`config.mk`:
```
export PLATFORM = asap7
export DESIGN_NAME = adder_vec_mem
export DESIGN_NICKNAME = d
export VERILOG_FILES = /design/src/rtl/adder_chk_pkg.sv /design/src/rtl/adder_vec_mem.sv
export SDC_FILE = /design/constraint.sdc
export NUM_CORES = 1
export LEC_CHECK = 0
export BUFFER_PORTS_ARGS = -buffer_cell BUFx2_ASAP7_75t_R
export CAP_MARGIN = 30
export CORE_MARGIN = 1.5
export CORE_UTILIZATION = 50
export CORNER = BC
export CTS_BUF_LIST = BUFx16f_ASAP7_75t_R
export CTS_CLUSTER_DIAMETER = 10
export DETAILED_ROUTE_END_ITERATION = 8
export PLACE_DENSITY = 0.68
export SKIP_LAST_GASP = 1
export SLEW_MARGIN = 0
export SYNTH_ARGS = -nofsm -noshare
export SYNTH_HDL_FRONTEND = slang
export SYNTH_SLANG_ARGS = --single-unit
```
`constraint.sdc`:
```
# times in ps, capacitances in fF
create_clock -name clk -period 190 [get_ports clk]
set_input_delay 9.5 -clock clk [delete_from_list [all_inputs] [get_ports clk]]
set_output_delay 9.5 -clock clk [all_outputs]
set_load 2 [all_outputs]
```
`src/rtl/adder_chk_pkg.sv`:
```
// Shared types and default sizing for the adder vector checker.
// Holds the run FSM state encoding and the stored vector record layout.
package adder_chk_pkg;

  localparam int DEF_WIDTH  = 8;
  localparam int DEF_DEPTH  = 32;
  localparam int DEF_ADDR_W = 5;
  localparam int DEF_SETTLE = 1;
  localparam int DEF_ERR_W  = 8;

  typedef enum logic [1:0] {
    IDLE,
    APPLY,
    WAIT,
    DONE
  } state_t;

  // Stored vector record at default width; memory packs fields as {a, b, exp}.
  typedef struct packed {
    logic [DEF_WIDTH-1:0] a;
    logic [DEF_WIDTH-1:0] b;
    logic [DEF_WIDTH:0]   exp;
  } vec_t;

endpackage

```
`src/rtl/adder_vec_mem.sv`:
```
// Vector register file: synchronous write, asynchronous read.
// Contents are intentionally not reset so vectors survive a run abort.
module adder_vec_mem
  import adder_chk_pkg::*;
#(
  parameter int WIDTH  = DEF_WIDTH,
  parameter int DEPTH  = DEF_DEPTH,
  parameter int ADDR_W = DEF_ADDR_W
) (
  input  logic              clk,
  input  logic              wr_en_i,
  input  logic [ADDR_W-1:0] wr_addr_i,
  input  logic [3*WIDTH:0]  wr_data_i,
  input  logic [ADDR_W-1:0] rd_addr_i,
  output logic [3*WIDTH:0]  rd_data_o
);

  logic [3*WIDTH:0] mem_q [DEPTH];

  always_ff @(posedge clk) begin
    if (wr_en_i) begin
      mem_q[wr_addr_i] <= wr_data_i;
    end
  end

  assign rd_data_o = mem_q[rd_addr_i];

endmodule

```
==> results of run 1 <==
-- what timing repair did --
| item | 4_1_cts | 5_1_grt |
|---|---|---|
| hold endpoints to repair | 759 | 0 |
| setup buffers | 51 | 6 |
| gates resized for setup | 26 | 0 |
| hold buffers | 100 | 0 |
| setup endpoints to repair | 25 | 25 |
| pin swaps | 92 | 14 |
-- worst min-delay path by stage --
stage | cells past startpoint | endpoint | from
floorplan | 2 | mem_q[0][0]$_DFFE_PP_ | wr_data_i[0]
global placement | 1 | mem_q[13][23]$_DFFE_PP_ | mem_q[13][23]$_DFFE_PP_
detailed placement | 1 | mem_q[13][8]$_DFFE_PP_ | mem_q[13][8]$_DFFE_PP_
CTS | 6 | mem_q[20][2]$_DFFE_PP_ | wr_data_i[2]
global route | 6 | mem_q[0][2]$_DFFE_PP_ | wr_data_i[2]
finish | 3 | mem_q[22][19]$_DFFE_PP_ | wr_data_i[19]
-- Yosys cell counts, types with 2 or more instances --
| master | count | share of area [%] |
|---|---|---|
| OAI21x1 | 7 | 0.15 |
| NOR2x1 | 582 | 9.6 |
| BUFx12f | 7 | 0.35 |
| INVx2 | 5 | 0.055 |
| INVx1 | 117 | 0.97 |
| OA211x2 | 66 | 1.5 |
| DFFHQNx1 | 800 | 44 |
| BUFx2 | 275 | 3.8 |
| OR4x1 | 30 | 0.58 |
| OR3x1 | 11 | 0.18 |
| AND2x2 | 28 | 0.46 |
| OR2x2 | 4 | 0.066 |
| BUFx6f | 6 | 0.17 |
| AO33x2 | 129 | 3.6 |
| AOI21x1 | 2 | 0.044 |
| OR5x1 | 5 | 0.11 |
| BUFx3 | 93 | 1.5 |
| AND2x4 | 5 | 0.14 |
| INVx3 | 2 | 0.028 |
| BUFx4f | 19 | 0.42 |
| AOI22x1 | 5 | 0.14 |
| NAND2x1 | 804 | 13 |
| AND3x1 | 102 | 1.7 |
| AO21x1 | 711 | 12 |
| AO32x1 | 20 | 0.44 |
| OA21x2 | 247 | 4.8 |
| AND4x1 | 11 | 0.21 |
-- worst max-delay path, cell delays in order, from the launching register on --
cell and delay (ps):
DFFHQNx1 42, NAND2x1 8, OA211x2 26, AO21x1 16, OA21x2 16, OR4x1 32
BUFx3 18
-- stage by stage --
step	utilization [%]	cells	hold WS [ps]
2_1_floorplan	-	4094	20.8
3_3_place_gp	51.9	4374	36.1
3_5_place_dp	51.9	4374	36.3
4_1_cts	54.9	4605	0.483
5_1_grt	54.9	4611	4.57
6_report	54.9	4611	6.79
-- power breakdown --
group	total, mW	switching, mW	internal, mW
registers	9.96	1.18	8.78
logic	4.45	1.77	2.68
clock network	4.90	2.45	2.45
-- cells by family after synthesis --
kind of cell           count (synthesis)  share of synthesized area, %
AND/OR/NAND/NOR                     1583                          26.4
AO/OA/AOI/OAI                       1187                          22.3
flip-flops                           800                          44.1
buffers and inverters                524                          7.30
-- layout make-up --
type                            instances  area [µm²]
Fill cell                            5387         475
Multi-Input combinational cell       2770         258
Sequential cell                       800         233
Timing Repair Buffer                  536        53.9
Clock buffer                           49        15.7
Tap cell                              301        8.78
Inverter                              124        5.61
Clock inverter                         31        3.44
-- routing by layer --
layer  part of all wire (%)  routed length [µm]  track usage (%)
M2                       39                5210             30.4
M4                       11                1490             2.31
M7                    0.091                  12           0.0351
M3                       47                6190             24.0
M6                    0.023                   3                0
M5                      2.3                 309             2.18
==> qor.txt, run 1 <==
Outcome = finished with violations
Violated checks = negative setup slack
Crit path max fanout = 2
H-tree depth = 2
Most flops, register = mem_q
Commonest non-fill, non-tap cell in the layout = NAND2x1
Reg2Reg Depth = 4
Final Critical Period = 236 ps
Crit path kind = flip-flop to output pin
Placed Area = 547 µm²
Maximum clock frequency = 4230 MHz
Synth Warn # = 1
Clk pin slew, worst setup/hold paths = 22 ps
Via count = 37.4k
Worst min path class = input pin to flip-flop
Clk sinks = 800
Cell area after layout = 579 µm²
Setup-failing EPs final = 25
Overall Global Routing Usage = 12.1%
# DRC = 0
Yosys cell types = 28
Syn-to-layout area delta = 9.25%
Fin. Hold Viols = 0
Layout Nets = 4313
Num CTS Buffers = 44
Reg2reg setup slack = 93 ps
Initial Utilization = 50.3%
PortBufs = 61
Synthesized flop and latch total = 800
Worst-Margin Slew = 133 ps
Share of layout cells above drive strength 1 = 25.6%
Leading registers by flop count = mem_q: 800 flops
Setup TNS Final = -971 ps
Critical path required time = 181 ps
Vias per cell = 8.12
Detail Placement HPWL = 8800 µm
Post-synth ARST share = 0%
Reg-to-Reg Start = mem_q[19][15]$_DFFE_PP_
CTS max path bufs = 3
Worst setup path startpoint = mem_q[15][9]$_DFFE_PP_
WP data arrival = 227 ps
Syn Nets = 4131
Final max-slew violation count = 0
Critical Path End = rd_data_o[9]
Placeable Area = 1050 µm²
RSZ-0062 raised after global routing = yes
Period Utilization, post-route = 124%
Global route overflow = 0
Worst-skew pair later-pin latency = 66 ps
Vias in the first global route = 31.7k
Rows = 120
Max FFs per register = 800
Root Buffer = BUFx16f
Pre-CTS WS = -19.8 ps
Drt wl/cell = 2.87 µm
Avg Cell Area, Syn = 0.129 µm²
Detailed Routing Iterations Pass 1 = 4
TritonCTS clock tree = built
Cells after synthesis = 4094
Die area = 1260 µm²
PD cells = 33400 nW/µm²
Peak VDD IR = 21100 µV
First-pass GRT wire length = 19200 µm
Worst r2r dst = mem_q[19][15]$_DFFE_PP_
DR iter-0 viols = 885
Setup ws final = -46.4 ps
Max Clock Skew = 0 ps
Largest net degree at the start of global routing = 33
GP Congestion = 0.631
Rel. slew slack = 58.5%
Pleak = 373 nW
Top_reg_cell synth = DFFHQNx1
IO Pins = 62
Synth Cell Area = 530 µm²
Most frequent cells in the layout = NAND2x1 (804), DFFHQNx1 (800), AO21x1 (711), NOR2x1 (581)
Drt total wl = 13200 µm
Final antenna-violating net count = 0
Power Total = 19.3 mW
Die W = 35.5 µm
Antenna cells = 0
Register area share after synthesis = 44.1%
Die Height = 35.5 µm
Critical Path End Type = output pin
Worst Setup Start Kind = flip-flop
Max_cap viols = 0
Note: power is estimated with default switching activity, not from simulation.
==> inputs of run 2 (changes only) <==
CORE_UTILIZATION = 35   (was 50)
PLACE_DENSITY = not set   (was 0.68)
clock period = 300 ps   (was 190 ps; I/O delays follow)
==> run 2 against run 1 <==
The run now ends clean. Clock skew is the same. Cell count shrank 4.9%. Count of clock-buffer cells in the layout shrank 3. Combinational power shrank 41%. Total power shrank 38%. Die area grew 39%. Worst hold slack gained 1.9 ps. First-iteration DRC count grew 3.4%. Sequential share of layout area grew 2.2 points. Setup slack gained 74 ps. Routed wire length grew 2.4%. Core utilization shrank 18 points.
==> qor.txt, run 2 (same netlist as run 1, synthesis figures left out) <==
Dpl cells = 4242 (-3.0%)
TritonCTS clock tree = built
Final Critical Period = 272 ps
Setup TNS Final = 0 ps (+971 ps)
Placeable Area = 1500 µm² (+43%)
WP data arrival = 257 ps (+30 ps)
Crit path kind = input pin to output pin
Max FFs per register = 800 (unchanged)
Crit path max fanout = 25 (+23)
# fillers = 6945 (+29%)
Sw Share = 28.1% (+0.076 points)
IO Pins = 62 (unchanged)
Worst r2r dst = mem_q[4][12]$_DFFE_PP_
M2 Use GR = 22.5% (-7.9 points)
Final core occ = 36.6% (-18 points)
Reg2reg setup slack = 219 ps (+127 ps)
Hold Path Depth = 3 (unchanged)
Hold Crit Start = wr_data_i[24]
Antenna cells = 0 (unchanged)
Critical path buffers and inverters = 4 (+3)
Clk sinks = 800 (unchanged)
Detailed Routing Iterations Pass 1 = 4 (unchanged)
Worst Setup Start Kind = input pin
# DRC = 0 (unchanged)
Drt total wl = 13500 µm (+2.4%)
Initial Utilization = 35.3% (-15 points)
DR iter-0 viols = 915 (+3.4%)
Die area = 1760 µm² (+39%)
Fin cells = 4385 (-4.9%)
Area occupied by multi-input gates = 258 µm² (about the same)
Worst hold slack = 8.72 ps (+1.93 ps)
PD cells = 21700 nW/µm² (-35%)
Global route overflow = 0 (unchanged)
Most frequent cells in the layout = NAND2x1 (804), DFFHQNx1 (800), AO21x1 (711), NOR2x1 (580), OA21x2 (247)
Placed Area = 526 µm² (-3.7%)
Num CTS Buffers = 44 (unchanged)
M4 usage = 2.00% (-0.31 points)
GP Congestion = 0.569 (-9.9%)
First-pass GRT wire length = 19300 µm (+0.53%)
Commonest non-fill, non-tap cell in the layout = NAND2x1
Overall Global Routing Usage = 8.92% (-3.2 points)
Max_cap viols = 0 (unchanged)
Hold Path End = mem_q[15][24]$_DFFE_PP_
Clk pin slew, worst setup/hold paths = 13 ps (-10 ps)
Most flops, register = mem_q
Share of layout cells above drive strength 1 = 20.3% (-5.3 points)
CTS max path bufs = 3 (unchanged)
Peak VDD IR = 6980 µV (-67%)
Final max-slew violation count = 0 (unchanged)
Vias per cell = 8.24 (+1.6%)
Slowest stage cell, crit path = AO33x2
Comb pwr share = 22.0% (-1.1 points)
Design internal power = 8.55 mW (-39%)
Worst-Margin Slew = 145 ps (+12.2 ps)
Grt M3 use = 17.6% (-6.5 points)
Outcome = completed
Drt wl/cell = 3.09 µm (+7.7%)
PortBufs = 61 (unchanged)
Final antenna-violating net count = 0 (unchanged)
Rel. slew slack = 54.7% (-3.8 points)
Delay-heaviest family, CP = buffers and inverters
Cell area after layout = 549 µm² (-5.1%)
Power Total = 11.9 mW (-38%)
Die Height = 41.9 µm (+18%)
Worst min path class = input pin to flip-flop
Setup-failing EPs final = 0 (-100%)
Maximum clock frequency = 3670 MHz
Reg-to-Reg Start = mem_q[4][12]$_DFFE_PP_
Sequential fraction of design power = 53.1% (+1.5 points)
Via count = 36.2k (-3.4%)
Top Usage Layer GRT = M2
FF/Latch Area = 233 µm² (unchanged)
Critical path required time = 285 ps (+104 ps)
Leading registers by flop count = mem_q: 800 flops
Die W = 41.9 µm (+18%)
Worst-skew pair later-pin latency = 67 ps (about the same)
CP Cell Sequence = BUFx2 -> INVx3 -> AND2x4 -> BUFx6f -> AO33x2 -> OA21x2 -> OR4x1 -> BUFx2
Detail Placement HPWL = 8350 µm (-5.2%)
Pleak = 342 nW (-8.2%)
Clock Power Share = 24.9% (-0.5 points)
Setup ws final = 27.7 ps (+74.1 ps)
Layout Nets = 4033 (-6.5%)
Setup Fix Bufs, Post-CTS = 0 (-100%)
Rows = 143 (+19%)
Sw Pwr = 3.34 mW (-38%)
Most used cell along the critical path = BUFx2
PostCTS Resize Cnt = 0 (-100%)
H-tree depth = 2 (unchanged)
RSZ-0062 raised after global routing = no
Fin. Hold Viols = 0 (unchanged)
Vias in the first global route = 30.1k (-5.2%)
Pre-CTS WS = 42.9 ps (+62.7 ps)
Largest stage delay, worst path = 46 ps (+4 ps)
Root Buffer = BUFx16f
Syn-to-layout area delta = 3.65%
Critical Path End Type = output pin
Largest net degree at the start of global routing = 56 (+70%)
Period Utilization, post-route = 90.8%
Reg2Reg Depth = 2 (-2)
Max Clock Skew = 0 ps (unchanged)
==> run 2: cell count changes in the layout (fill, tap and decap cells not counted), sizes merged <==
cell     previous run  this run
INV               151       152
BUF               585       302
CKINVDC             4         3
==> run 2: final cells by class <==
class                   count  share of cell area, %
clock buffers              46                   2.69
clock inverters            31                  0.523
inverters                 124                   1.02
multi-input cells        2770                   47.0
flip-flops and latches    800                   42.5
well taps                 358                   1.90
repair buffers            256                   4.39
==> run 2: routing by layer <==
metal	part of all wire (%)	wire (µm)
M2	42	5750
M3	46	6290
M4	9.1	1230
M5	2.0	267
M6	0	0
M7	0	0
==> run 2: worst max path at each step <==
| stage | slack, ps | cells after the start | end | from |
|---|---|---|---|---|
| 2_1_floorplan | 133 | 8 | mem_q[8][0]$_DFFE_PP_ | wr_addr_i[3] |
| 3_3_place_gp | 44 | 8 | rd_data_o[22] | rd_addr_i[0] |
| 3_5_place_dp | 43 | 8 | rd_data_o[22] | rd_addr_i[0] |
| 4_1_cts | 34 | 6 | rd_data_o[21] | mem_q[11][21]$_DFFE_PP_ |
| 5_1_grt | 19 | 8 | rd_data_o[19] | rd_addr_i[1] |
| 6_report | 28 | 8 | rd_data_o[8] | rd_addr_i[0] |
==> run 2: worst min-delay path, cell delays in order <==
cell    delay, ps
BUFx2          11
BUFx2          30
AO21x1         26
==> run 2: what timing repair did <==
action,CTS,global route
hold endpoints to repair,793,0
setup endpoints to repair,0,0
hold buffers,66,0
==> run 2: power groups by stage <==
stage | combinational, mW | clock (mW) | sequential, mW
after detailed placement | 2.57 | 0 | 6.43
after global routing | 2.73 | 3.09 | 6.36
after floorplan | 2.37 | 0 | 6.38
final | 2.61 | 2.97 | 6.31
after global placement | 2.55 | 0 | 6.44
after CTS | 2.61 | 2.98 | 6.32
==> inputs of run 3 (changes only) <==
CELL_PAD_IN_SITES_DETAIL_PLACEMENT = 0   (was not set)
CELL_PAD_IN_SITES_GLOBAL_PLACEMENT = 1   (was not set)
PLACE_DENSITY_LB_ADDON = 0.1   (was not set)
==> run 3 against run 2 <==
Non-clock buffer count up 2. Sequential share of layout area down 0.38 points. Critical endpoint is now rd_data_o[19]. Core utilization up 0.33 points. Maximum frequency up 0.26%. Clock power up 16%. Critical path depth down 1. Cell count up 0.36%. Global-route usage up 0.78 points.
==> qor.txt, run 3 (same netlist as run 1, synthesis figures left out) <==
Detailed Routing Iterations Pass 1 = 5 (+1)
Crit path kind = input pin to output pin
Overall Global Routing Usage = 9.70% (+0.78 points)
Num CTS Buffers = 50 (+14%)
Setup Fix Bufs, Post-CTS = 0 (unchanged)
Period Utilization, post-route = 90.5% (-0.24 points)
Fin cells = 4401 (+0.36%)
Final max-slew violation count = 0 (unchanged)
Routed wl M3 = 6950 µm (+11%)
IO Pins = 62 (unchanged)
Reg2reg setup slack = 213 ps (-6 ps)
First-pass GRT wire length = 20600 µm (+6.9%)
Share of layout cells above drive strength 1 = 20.9% (+0.56 points)
RSZ-0062 raised after global routing = no
Dpl cells = 4251 (+0.21%)
Rows = 143 (unchanged)
Outcome = completed
Most flops, register = mem_q
Clk sinks = 800 (unchanged)
Peak VDD IR = 7010 µV (+0.51%)
Via count = 35.6k (-1.6%)
H-tree depth = 2 (unchanged)
Setup TNS Final = 0 ps (unchanged)
Critical Path End Type = output pin
Global route overflow = 0 (unchanged)
DR iter-0 viols = 700 (-23%)
Worst-skew pair later-pin latency = 70 ps (+3 ps)
WL M2 = 6730 µm (+17%)
Placeable Area = 1500 µm² (unchanged)
WP data arrival = 257 ps (about the same)
Fin. Hold Viols = 0 (unchanged)
Worst-Margin Slew = 190 ps (+44.7 ps)
# DRC = 0 (unchanged)
Leading registers by flop count = mem_q: 800 flops
Worst Setup Start Kind = input pin
Initial Utilization = 35.3% (unchanged)
Hold Crit Start = wr_data_i[24]
Worst min path class = input pin to flip-flop
Layout Nets = 4041 (+0.20%)
Final antenna-violating net count = 0 (unchanged)
Most frequent cells in the layout = NAND2x1 (804), DFFHQNx1 (800), AO21x1 (711), NOR2x1 (580), OA21x2 (247)
Placed Area = 527 µm² (+0.18%)
Vias per cell = 8.08 (-2.0%)
Maximum clock frequency = 3680 MHz (+0.26%)
Hold Path Depth = 3 (unchanged)
GP Congestion = 0.553 (-2.7%)
Reg-to-Reg Start = mem_q[28][9]$_DFFE_PP_
Syn-to-layout area delta = 4.59%
Die area = 1760 µm² (unchanged)
Max FFs per register = 800 (unchanged)
TritonCTS clock tree = built
Pleak = 348 nW (+1.6%)
Cell area after layout = 554 µm² (+0.91%)
Drt total wl = 14700 µm (+8.6%)
PD cells = 22400 nW/µm² (+3.4%)
PortBufs = 61 (unchanged)
CTS max path bufs = 3 (unchanged)
Final Critical Period = 272 ps (-0.709 ps)
Max Clock Skew = 0 ps (unchanged)
Largest net degree at the start of global routing = 83 (+48%)
Worst r2r dst = mem_q[28][9]$_DFFE_PP_
Die Height = 41.9 µm (unchanged)
Hold Path End = mem_q[14][24]$_DFFE_PP_
Root Buffer = BUFx16f
Crit path max fanout = 48 (+92%)
Antenna cells = 0 (unchanged)
Die W = 41.9 µm (unchanged)
Vias in the first global route = 30.3k (+0.86%)
Setup-failing EPs final = 0 (unchanged)
Max_cap viols = 0 (unchanged)
Detail Placement HPWL = 9090 µm (+8.9%)
Critical path required time = 285 ps (about the same)
Rel. slew slack = 40.7% (-14 points)
WL M4 = 759 µm (-38%)
Commonest non-fill, non-tap cell in the layout = NAND2x1
# fillers = 7378 (+6.2%)
Clk pin slew, worst setup/hold paths = 13 ps (about the same)
Drt wl/cell = 3.34 µm (+8.2%)
Reg2Reg Depth = 3 (+1)
## run 3: worst max-delay path by stage
| stage | from | end |
|---|---|---|
| 2_1_floorplan | wr_addr_i[3] | mem_q[8][0]$_DFFE_PP_ |
| 5_1_grt | rd_addr_i[0] | rd_data_o[1] |
| 3_5_place_dp | rd_addr_i[0] | rd_data_o[1] |
| 4_1_cts | mem_q[15][13]$_DFFE_PP_ | rd_data_o[13] |
| 6_report | rd_addr_i[1] | rd_data_o[19] |
| 3_3_place_gp | rd_addr_i[0] | rd_data_o[1] |
## run 3: layer usage
metal,vias to the layer above,part of all wire (%),global-route usage (%)
M1,13510,-,-
M2,20705,46,24.7
M3,1208,47,19.4
M4,148,5.2,1.63
M5,0,1.7,1.35
M6,0,0,0
M7,-,0,0
## run 3: timing repair
action | 4_1_cts | 5_1_grt
resized for setup | 0 | 0
hold endpoints to repair | 690 | 0
setup endpoints to repair | 0 | 3
hold buffers | 59 | 0
## run 3: where the power goes
part           switching (mW)  internal [mW]  leakage, nW  total, mW
combinational            1.08           1.55          209       2.63
sequential              0.750           5.56          118       6.31
clock                    1.67           1.78         20.8       3.46
total                    3.51           8.89          348       12.4
## run 3: metrics by stage
step	power [mW]	hold slack [ps]	utilization, %	setup slack (ps)
after detailed placement	9.03	36.4	35.1	39.3
after global placement	9.04	36.2	35.1	37.3
after CTS	12.4	0.491	36.9	26.7
final	12.4	8.32	36.9	28.4
after global routing	12.7	7.62	36.9	22.0
after floorplan	8.75	26.3	-	133
## run 3: critical path, cell delays in order
cell	delay (ps)
BUFx8	19
BUFx6f	25
OA211x2	51
AO21x1	18
OA21x2	17
OR4x1	28
BUFx2	18
## run 3: final cells by class
type / count / area [µm²] / share of cell area, %
clock buffers: 56 / 18.0 / 3.24
clock inverters: 35 / 4.18 / 0.756
inverters: 124 / 5.61 / 1.01
multi-input cells: 2770 / 258 / 46.6
flip-flops and latches: 800 / 233 / 42.1
well taps: 358 / 10.4 / 1.88
repair buffers: 258 / 24.5 / 4.43
